===== src/rtl/pc_fetch_ctrl.sv =====
// pc_fetch_ctrl -- instruction-fetch sequencer.
//
// Owns the program counter, issues one instruction-memory request at a time,
// presents each fetched word to decode with a valid/stall handshake and applies
// branch/jump redirects from execute.
//
// Optional feature macro: PC_WRAP_EN
//   defined   : next_pc(p) = RESET_PC when p+4 >= PC_LIMIT, else p+4
//   undefined : next_pc(p) = p+4 modulo 2^32 (PC_LIMIT unused)
//
// Parameters:
//   RESET_PC  PC after reset and the wrap target
//   PC_LIMIT  first address past the program region (wrap threshold)
//
// Ports:
//   clk, rst             clock (rising edge), asynchronous active-high reset
//   stall                decode cannot accept the presented instruction
//   redirect_valid/_pc   one-cycle redirect; target bits [1:0] forced to 0
//   imem_req/_addr       fetch request (held until ack) and address (= pc)
//   imem_ack/_rdata      memory response
//   pc                   current fetch PC
//   inst_valid/inst/inst_pc  instruction presented to decode
//   issue_count          instructions accepted by decode (wraps at 2^32)

module pc_fetch_ctrl #(
    parameter logic [31:0] RESET_PC = 32'h0000_0000,
    parameter logic [31:0] PC_LIMIT = 32'h0000_0100
) (
    input  logic        clk,
    input  logic        rst,
    input  logic        stall,
    input  logic        redirect_valid,
    input  logic [31:0] redirect_pc,
    output logic        imem_req,
    output logic [31:0] imem_addr,
    input  logic        imem_ack,
    input  logic [31:0] imem_rdata,
    output logic [31:0] pc,
    output logic        inst_valid,
    output logic [31:0] inst,
    output logic [31:0] inst_pc,
    output logic [31:0] issue_count
);

    typedef enum logic [1:0] {
        S_IDLE,
        S_FETCH,
        S_ISSUE
    } state_t;

    state_t      state_q, state_d;
    logic [31:0] pc_q, pc_d;
    logic [31:0] inst_q, inst_d;
    logic [31:0] inst_pc_q, inst_pc_d;
    logic [31:0] cnt_q, cnt_d;
    logic [31:0] redir_tgt;
    logic [31:0] pc_plus4;
    logic [31:0] pc_next;

    assign redir_tgt = redirect_pc & ~32'd3;
    assign pc_plus4  = pc_q + 32'd4;

`ifdef PC_WRAP_EN
    assign pc_next = (pc_plus4 >= PC_LIMIT) ? RESET_PC : pc_plus4;
`else
    assign pc_next = pc_plus4;
    logic unused_pc_limit;
    assign unused_pc_limit = ^PC_LIMIT;
`endif

    always_ff @(posedge clk or posedge rst) begin
        if (rst) begin
            state_q   <= S_IDLE;
            pc_q      <= RESET_PC;
            inst_q    <= '0;
            inst_pc_q <= '0;
            cnt_q     <= '0;
        end else begin
            state_q   <= state_d;
            pc_q      <= pc_d;
            inst_q    <= inst_d;
            inst_pc_q <= inst_pc_d;
            cnt_q     <= cnt_d;
        end
    end

    always_comb begin
        state_d   = state_q;
        pc_d      = pc_q;
        inst_d    = inst_q;
        inst_pc_d = inst_pc_q;
        cnt_d     = cnt_q;
        unique case (state_q)
            S_IDLE: begin
                if (redirect_valid) pc_d = redir_tgt;
                state_d = S_FETCH;
            end
            S_FETCH: begin
                // A redirect wins over a coincident ack: the returned word
                // belongs to the old path and is dropped.
                if (redirect_valid) begin
                    pc_d = redir_tgt;
                end else if (imem_ack) begin
                    inst_d    = imem_rdata;
                    inst_pc_d = pc_q;
                    pc_d      = pc_next;
                    state_d   = S_ISSUE;
                end
            end
            S_ISSUE: begin
                // Redirect squashes the presented instruction even if stalled.
                if (redirect_valid) begin
                    pc_d    = redir_tgt;
                    state_d = S_FETCH;
                end else if (!stall) begin
                    cnt_d   = cnt_q + 32'd1;
                    state_d = S_FETCH;
                end
            end
            default: state_d = S_IDLE;
        endcase
    end

    // Outputs decode straight from state so reset clears them without an edge.
    assign imem_req    = (state_q == S_FETCH);
    assign imem_addr   = pc_q;
    assign pc          = pc_q;
    assign inst_valid  = (state_q == S_ISSUE);
    assign inst        = inst_q;
    assign inst_pc     = inst_pc_q;
    assign issue_count = cnt_q;

endmodule


===== config.mk =====
export PLATFORM = asap7
export DESIGN_NAME = pc_fetch_ctrl
export DESIGN_NICKNAME = d
export VERILOG_FILES = /design/src/rtl/pc_fetch_ctrl.sv
export SDC_FILE = /design/constraint.sdc
export NUM_CORES = 1
export LEC_CHECK = 0
export BUFFER_PORTS_ARGS = -buffer_cell BUFx4_ASAP7_75t_R
export CORE_MARGIN = 1
export CORE_UTILIZATION = 55
export CORNER = BC
export DETAILED_ROUTE_END_ITERATION = 12
export PLACE_DENSITY = 0.84
export REMOVE_ABC_BUFFERS = 1
export SYNTH_ARGS = -nofsm -noshare
export SYNTH_HDL_FRONTEND = slang
export SYNTH_SLANG_ARGS = --single-unit

===== constraint.sdc =====
# times in ps, capacitances in fF
create_clock -name clk -period 558 [get_ports clk]
set_clock_uncertainty 10 [all_clocks]
set_input_delay 27.9 -clock clk [delete_from_list [all_inputs] [get_ports clk]]
set_output_delay 27.9 -clock clk [all_outputs]
set_load 1 [all_outputs]

== Word level (Yosys, flattened, before mapping) ==
Cells that the tools add are included.
Operators by class
  $lt $le $gt $ge: 0
  reductions and logical operators: 7
  $mul: 0
  add/sub/neg operators: 2
  bitwise gates (word level): 2
  mux-type cells: 9
  shift operators: 0
  div/mod/pow operators: 0
  eq/ne operators: 7
Operators with widths (count)
  2-to-1 mux 32 bit: 3
  one-hot mux 32 bit (2 select lines): 1
  adder 32 x 1 -> 32 bit (second input constant): 1
  adder 32 x 3 -> 32 bit (second input constant): 1
  AND reduction 3 bit: 4
  2-to-1 mux 2 bit: 4
  one-hot mux 2 bit (3 select lines): 1
  inequality test 2 x 1 -> 1 bit (second input constant): 2
  inequality test 3 x 2 -> 1 bit (second input constant): 1
  inequality test 3 bit (second input constant): 1
  == test 2 x 1 -> 1 bit (second input constant): 1
  == test 2 bit (second input constant): 1
  logical NOT 2 bit: 1
  inequality test 2 bit (second input constant): 1
  inverter 1 bit: 2
  nonzero test 2 bit: 1
  OR reduction 2 bit: 1
Word-level totals
  ROM bits: 0
  bits in registers: 130
  logic and storage cells: 32
  RAM bits: 0
  memories kept: 0
  input bits: 69
  latch bits: 0

== Logic depth before layout (Yosys ltp) ==
Gate-level depths: netlist of the first run.
  depth after elaboration: 4
  gate-level depth with buffers: 8

== Worst setup path after synthesis of the first run ==
OpenSTA, ideal clock, no wires.
  path kind: register to register
  start: register cnt_q[3] (netlist: issue_count[3])
  end: register cnt_q[27] (netlist: issue_count[27])
  cell stages (with the launch flop): 8
  library setup time: 14.7 ps
  setup slack: 315.4 ps
  arrival: 218.0 ps
  path buffers: 2
  clock period less this slack: 242.6 ps
  cell sequence: DFFASRHQNx1 OR4x1 OR4x1 BUFx2 OR3x1 BUFx3 OR5x1 XNOR2x2
Between the ends
  word-level cells in the longest chain between the ends: 1
RTL lines
  from (decl): line 55  | logic [31:0] cnt_q, cnt_d;
  from (signal assigned): line 83  | cnt_q <= cnt_d;
  adder 32 x 1 -> 32 bit: line 116  | cnt_d = cnt_q + 32'd1;
Every way passes these cells.
A chain may end at the register's enable or synchronous reset.

== Final worst setup path of the first run ==
  start: register state_q[0]
  end: register inst_pc_q[16] (netlist: inst_pc[16])
Between the ends
  word-level cells in the longest chain between the ends: 2
RTL lines
  from (decl): line 51  | state_t state_q, state_d;
  from (signal assigned): line 79  | state_q <= state_d;
  == test 2 x 1 -> 1 bit: line 93  | unique case (state_q)
  AND reduction 3 bit (no line)
  to (signal assigned): line 82  | inst_pc_q <= inst_pc_d;
  to (decl): line 54  | logic [31:0] inst_pc_q, inst_pc_d;
Every way passes these cells.

==> results of run 1 <==
[stage by stage]
| stage | utilization (%) | instances |
|---|---|---|
| final | 80.12 | 1280 |
| after global routing | 80.12 | 1280 |
| after CTS | 79.91 | 1275 |
| after detailed placement | 70.44 | 1089 |
| after global placement | 70.44 | 1089 |
| after floorplan | - | 766 |
[cell type report]
| type | instances | area [µm²] | share of cell area, % |
|---|---|---|---|
| Clock inverter | 6 | 0.5249 | 0.3712 |
| Timing Repair Buffer | 385 | 34.58 | 24.46 |
| Inverter | 136 | 5.992 | 4.238 |
| Tap cell | 98 | 2.858 | 2.021 |
| Multi-Input combinational cell | 372 | 38.99 | 27.58 |
| Clock buffer | 25 | 4.899 | 3.465 |
| Tie cell | 132 | 5.774 | 4.084 |
| Sequential cell | 126 | 47.76 | 33.78 |
[Yosys cell counts, types with 5 or more instances]
cell type / number / share of area [%]
OR5x1: 11 / 1.3
DFFASRHQNx1: 126 / 49
AO32x1: 10 / 1.2
OR3x1: 26 / 2.3
OR2x2: 44 / 3.9
AO22x1: 21 / 2.8
AO21x1: 29 / 2.6
OA21x2: 80 / 8.3
INVx1: 135 / 6.0
OAI21x1: 10 / 1.2
NAND2x1: 36 / 3.2
OA211x2: 6 / 0.71
AOI22x1: 5 / 0.74
AND2x2: 7 / 0.62
OR4x1: 24 / 2.5
NOR2x1: 16 / 1.4
AND3x1: 8 / 0.71
XNOR2x2: 23 / 3.8
BUFx2: 71 / 5.3
[power groups by stage]
stage	clock [W]	combinational, W	sequential, W
floorplan	0	0.000254	0.000465
global placement	0	0.000459	0.000469
detailed placement	0	0.000463	0.000471
CTS	0.000395	0.000507	0.000465
global route	0.000409	0.000534	0.000471
finish	0.000395	0.000514	0.000467
[sequential cells by signal (all words and copies together) (netlist names)]
signal / cells
inst: 32
issue_count: 32
imem_addr: 30
inst_pc: 30
state_q: 2
[worst min path at each step]
stage	from	slack [ps]	endpoint	cells after the start
6_report	rst	-0.4	inst[13]$_DFFE_PP0P_	4
5_1_grt	redirect_pc[29]	0.2	imem_addr[29]$_DFFE_PP0P_	4
4_1_cts	redirect_pc[21]	0.2	imem_addr[21]$_DFFE_PP0P_	5
3_5_place_dp	imem_ack	33	state_q[0]$_DFFE_PP0P_	2
3_3_place_gp	imem_ack	33	state_q[0]$_DFFE_PP0P_	2
2_1_floorplan	imem_ack	13	state_q[0]$_DFFE_PP0P_	1
[worst reg2reg max path: stages (launching register included)]
cell	delay, ps
DFFASRHQNx1	61
NOR2x1	35
AND3x2	69
BUFx3	60
NAND2x1	50
OA21x2	18
[layer usage]
layer	up-vias	global-route usage (%)	wire (µm)	part of all wire [%]
M6	0	0	0	0
M4	127	5.282	343	14
M3	666	25.21	1257	50
M1	3066	-	-	-
M5	0	3.897	116	4.6
M7	-	0	0	0
M2	4483	27.27	807	32
[cell families after synthesis]
kind of cell              share of synthesized area, %
AOI/OAI and AO/OA                                18.91
xor gates and xnor gates                         4.109
other                                          0.08901
buffers and inverters                            11.66
and+or+nand+nor                                  16.63
DFF                                              48.60
==> summary.md, run 1 <==
| Metric | Value |
|---|---|
| Rel. slew slack | `30.37%` |
| Fin. max-slew vios | `0` |
| Largest net degree at the start of global routing | `73` |
| Core Area | `176.5 µm²` |
| Via Count | `8342` |
| Sw Ratio | `29.52%` |
| Post-Place Setup Slack | `250.2 ps` |
| CP max stage delay | `68 ps` |
| Post-DP HPWL | `1564 µm` |
| Primary FF master, synth | `DFFASRHQNx1` |
| RSZ-0062 raised after global routing | `no` |
| Die Ht | `15.37 µm` |
| GRT Total Usage | `12.53%` |
| First-pass GRT wire length | `3766 µm` |
| Min Tclk post-route | `317.6 ps` |
| Layout Nets | `1239` |
| H-tree Lvls | `4` |
| I/O pins | `231` |
| Synthesized area | `98.28 µm²` |
| Crit-path slowest cell | `AND3x2` |
| # rows | `49` |
| Final period util | `56.92%` |
| Cell count along the critical path | `5` |
| Setup Viol. Count Final | `0` |
| Buffers on Ports | `222` |
| Crit path launch type | `flop` |
| R2r startpoint | `state_q[0]$_DFFE_PP0P_` |
| TritonCTS Sinks | `126` |
| Number of routed nets with antenna violations | `0` |
| Critical path arrival | `353 ps` |
| Hold_ws | `-0.3608 ps` |
| Distinct cells, synth | `31` |
| DR DRC count | `0` |
| Share of power burned in registers | `34.0%` |
| Worst reg2reg path endpoint | `inst_pc[16]$_DFFE_PP0P_` |
| Sw power | `0.0004063 W` |
| CP endpoint | `inst_pc[16]$_DFFE_PP0P_` |
| P&R area growth vs syn | `43.85%` |
| WP buf/inv | `1` |
| Proportion of layout cells with a drive suffix above 1 | `48.98%` |
| Peak VDD IR | `3.024 mV` |
| Yosys Warn Count | `1` |
| Inserted Clock Buffers | `17` |
| ANT cells | `0` |
| Syn Inst Count | `710` |
| # hold bufs at CTS | `155` |
| Int Pwr | `0.0009701 W` |
| Critical path type | `flop to flop` |
| Part of the power in the clock network | `28.7%` |
| Setup TNS | `0 ps` |
| Full die area | `236.1 µm²` |
| Drt initial violations | `215` |
| Fmax | `3149 MHz` |
| Clock latency on the worst-skew pair | `62 ps` |
| CTS Buffer Depth | `2` |
| Crit path max fanout | `56` |
| Crit. End Element | `flop` |
| Via-to-Cell Ratio | `6.517` |
| Worst reg-to-reg path cell count | `5` |
| Post-CTS Setup Bufs | `0` |
| Ys async rst share | `100.0%` |
| Status | `complete, but fails checks` |
| CP Cell Sequence | `NOR2x1 > AND3x2 > BUFx3 > NAND2x1 > OA21x2` |
| Commonest non-fill, non-tap cell in the layout | `BUFx4` |
| Final Wtd Congestion | `0.5583` |
| Final wirelength | `2524 µm` |
| Power, Total | `0.001377 W` |
| Clock transition at path regs | `13 ps` |
| Setup crit start | `state_q[0]$_DFFE_PP0P_` |
| Post-synthesis register bit count | `126` |
| Leak pwr | `74.45 nW` |
| Cell area power density | `9736 nW/µm²` |
| Failing checks | `negative hold slack` |
| Die W | `15.37 µm` |
| Initial Utilization | `55.70%` |
| R2R Setup Slk | `240 ps` |
| Filler cell count | `774` |
| Logic gate share of total power | `37.3%` |
| Worst EP required | `593 ps` |
| Max-cap violations | `0` |
| Design Area, Final | `141.4 µm²` |
| Vias in the first global route | `7725` |
| Post-CTS Resized | `0` |
| Seq/Total Area, Yosys | `48.60%` |
| Most frequent cells in the layout | `223 x BUFx4, 161 x BUFx2, 134 x INVx1` |
| Post-route worst setup slack | `240.4 ps` |
| Clk root buf | `BUFx4` |
| Wire per inst | `1.972 µm` |
| TritonCTS clock tree | `built` |
| Final hold violations | `1` |
| Grt total ovfl | `0` |
| CP top delay family | `simple AND/OR/NAND/NOR gates` |
| Area after DPL | `124.3 µm²` |
| Syn Area/Cell | `0.1384 µm²` |
| DRT Pass-1 Iters | `3` |
| Worst-Margin Slew | `222.8 ps` |
| Hold Crit Class | `input port to asynchronous set/reset pin` |
Note: power is estimated with default switching activity, not from simulation.
==> run 2: changes to the inputs <==
--- a/config.mk
+++ b/config.mk
@@ -7,10 +7,10 @@
 export LEC_CHECK = 0
 export BUFFER_PORTS_ARGS = -buffer_cell BUFx4_ASAP7_75t_R
 export CORE_MARGIN = 1
-export CORE_UTILIZATION = 55
+export CORE_UTILIZATION = 53
 export CORNER = BC
 export DETAILED_ROUTE_END_ITERATION = 12
-export PLACE_DENSITY = 0.84
+export PLACE_DENSITY = 0.81
 export REMOVE_ABC_BUFFERS = 1
 export SYNTH_ARGS = -nofsm -noshare
 export SYNTH_HDL_FRONTEND = slang
==> constraint.sdc (replaced) <==
# times in ps, capacitances in fF
create_clock -name clk -period 330 [get_ports clk]
set_clock_uncertainty 10 [all_clocks]
set_input_delay 16.5 -clock clk [delete_from_list [all_inputs] [get_ports clk]]
set_output_delay 16.5 -clock clk [all_outputs]
set_load 1 [all_outputs]
==> summary.md, run 2 (synthesis gave the netlist of run 1 again) <==
| Metric | Value |
|---|---|
| Status | `finished, final reports clean` |
| Worst-Margin Slew | `166.1 ps (-56.75 ps)` |
| Number of routed nets with antenna violations | `0 (unchanged)` |
| Final hold violations | `0 (-1)` |
| Grt M2 use | `27.13% (-0.13 points)` |
| Full die area | `243.9 µm² (+3.3%)` |
| WP buf/inv | `3 (+2)` |
| M3 wire length | `1340 µm (+6.6%)` |
| Placed cells | `1099 (+0.92%)` |
| Crit path max fanout | `24 (-57%)` |
| Layout Nets | `1306 (+5.4%)` |
| Via Count | `8663 (+3.8%)` |
| RSZ-0062 raised after global routing | `no` |
| Critical path arrival | `321 ps (-32 ps)` |
| M4 Track Usage GR | `4.444% (-0.84 points)` |
| Setup TNS | `0 ps (unchanged)` |
| Leak pwr | `77.67 nW (+4.3%)` |
| CP Cell Sequence | `NOR2x1 > AND2x2 > BUFx3 > OA21x2 > AOI21x1 > BUFx2 > AOI22x1 > BUFx2` |
| M4 wire length | `312 µm (-9.0%)` |
| R2r startpoint | `state_q[0]$_DFFE_PP0P_` |
| Min Tclk post-route | `284.6 ps (-33.03 ps)` |
| TritonCTS clock tree | `built` |
| DRT Pass-1 Iters | `4 (+1)` |
| GRT Total Usage | `13.00% (+0.47 points)` |
| Buffers on Ports | `222 (unchanged)` |
| Design Area, Final | `146.5 µm² (+3.6%)` |
| Filler cell count | `822 (+6.2%)` |
| CP top delay family | `simple AND/OR/NAND/NOR gates` |
| Crit path top cell by count | `BUFx2` |
| Clock latency on the worst-skew pair | `61 ps (about the same)` |
| Largest net degree at the start of global routing | `65 (-11%)` |
| Crit. End Element | `flop` |
| Setup Viol. Count Final | `0 (unchanged)` |
| # hold bufs at CTS | `216 (+39%)` |
| Drt initial violations | `141 (-34%)` |
| DRT M2 WL | `822 µm (+1.9%)` |
| Core Area | `183.0 µm² (+3.7%)` |
| I/O pins | `231 (unchanged)` |
| GR peak layer | `M3` |
| Final period util | `86.23% (+29 points)` |
| Min-delay src | `redirect_pc[21]` |
| CP max stage delay | `61 ps (-7 ps)` |
| Post-CTS Resized | `0 (unchanged)` |
| Power, Total | `0.002323 W (+69%)` |
| Fin. max-slew vios | `0 (unchanged)` |
| Fmax | `3514 MHz (+12%)` |
| Commonest non-fill, non-tap cell in the layout | `BUFx4` |
| Die W | `15.62 µm (+1.6%)` |
| Crit-path slowest cell | `DFFASRHQNx1` |
| First-pass GRT wire length | `4098 µm (+8.8%)` |
| Cell area power density | `15860 nW/µm² (+63%)` |
| Vias in the first global route | `8215 (+6.3%)` |
| Crit path launch type | `flop` |
| Hold Crit Class | `input port to flop` |
| Final Wtd Congestion | `0.5520 (-1.1%)` |
| H-tree Lvls | `4 (unchanged)` |
| Most frequent cells in the layout | `223 x BUFx4, 222 x BUFx2, 134 x INVx1` |
| Via-to-Cell Ratio | `6.417 (-1.5%)` |
| Clk root buf | `BUFx4` |
| Setup crit start | `state_q[0]$_DFFE_PP0P_` |
| Wire per inst | `1.913 µm (-3.0%)` |
| Critical path type | `flop to flop` |
| Post-CTS Setup Bufs | `0 (unchanged)` |
| TritonCTS Sinks | `126 (unchanged)` |
| Proportion of layout cells with a drive suffix above 1 | `51.76% (+2.8 points)` |
| Final wirelength | `2582 µm (+2.3%)` |
| Peak VDD IR | `5.023 mV (+66%)` |
| ANT cells | `0 (unchanged)` |
| Initial Utilization | `53.71% (-2.0 points)` |
| M3 Use GR | `27.97% (+2.8 points)` |
| Final Non-Filler Cells | `1350 (+5.5%)` |
| # rows | `50 (+2.0%)` |
| Grt total ovfl | `0 (unchanged)` |
| Max-cap violations | `0 (unchanged)` |
| Post-DP HPWL | `1596 µm (+2.1%)` |
| Inserted Clock Buffers | `17 (unchanged)` |
| Worst EP required | `367 ps (-227 ps)` |
| Area after DPL | `125.3 µm² (+0.80%)` |
| DR DRC count | `0 (unchanged)` |
| R2R Setup Slk | `45 ps (-195 ps)` |
| Clock transition at path regs | `11 ps (about the same)` |
| P&R area growth vs syn | `49.04%` |
| Die Ht | `15.62 µm (+1.6%)` |
| CTS Buffer Depth | `2 (unchanged)` |
| Rel. slew slack | `48.10% (+18 points)` |
[run 2: cell count changes in the layout (fill, tap and decap cells not counted)]
cell,change
BUFx3,+4
BUFx8,-1
BUFx6f,+4
BUFx12,-1
BUFx2,+61
INVx3,+1
[run 2: tightest hold or removal path, stage by stage]
cell      delay (ps)
BUFx2             11
BUFx4             17
BUFx2             13
NOR2x1             6
OA21x2            15
AOI211x1           6
[run 2: cell type report]
class	instances	area [µm²]	share of cell area (%)
sequential	126	47.76	32.61
timing repair buffer	452	39.82	27.18
multi-input combinational	372	38.99	26.61
inverter	136	5.992	4.091
tie	132	5.774	3.941
clock buffer	25	4.636	3.165
tap	100	2.916	1.991
clock inverter	7	0.5978	0.4081
[run 2: power by group]
part	switching, W	internal, W	leakage [nW]
sequential	0.000103	0.000684	15.0
combinational	0.000343	0.000551	57.9
clock	0.000245	0.000397	4.77
total	0.000691	0.00163	77.7
[run 2: path summary, 6_finish.rpt]
check | end | cells after the start
setup / recovery | imem_addr[8]$_DFFE_PP0P_ | 8
hold / removal | imem_addr[21]$_DFFE_PP0P_ | 6
setup reg to reg | imem_addr[8]$_DFFE_PP0P_ | 8
hold reg to reg | issue_count[30]$_DFFE_PP0P_ | 2
max in group asynchronous | issue_count[17]$_DFFE_PP0P_ | 6
min in group asynchronous | inst[11]$_DFFE_PP0P_ | 5
[run 2: metrics by stage]
step | hold WS (ps) | worst slack, ps | util [%]
final | 2.461 | 45.42 | 80.06
after global routing | 0.04441 | 38.81 | 80.06
after CTS | 0.009479 | 52.67 | 79.94
after detailed placement | 22.14 | 62.78 | 68.47
after global placement | 21.22 | 63.34 | 68.47
after floorplan | 1.961 | -49.65 | -
[run 2: layer usage]
layer | up-vias | share of wire, %
M5 | 0 | 4.1
M2 | 4632 | 32
M6 | 0 | 0
M4 | 128 | 12
M1 | 3200 | -
M7 | - | 0
M3 | 703 | 52
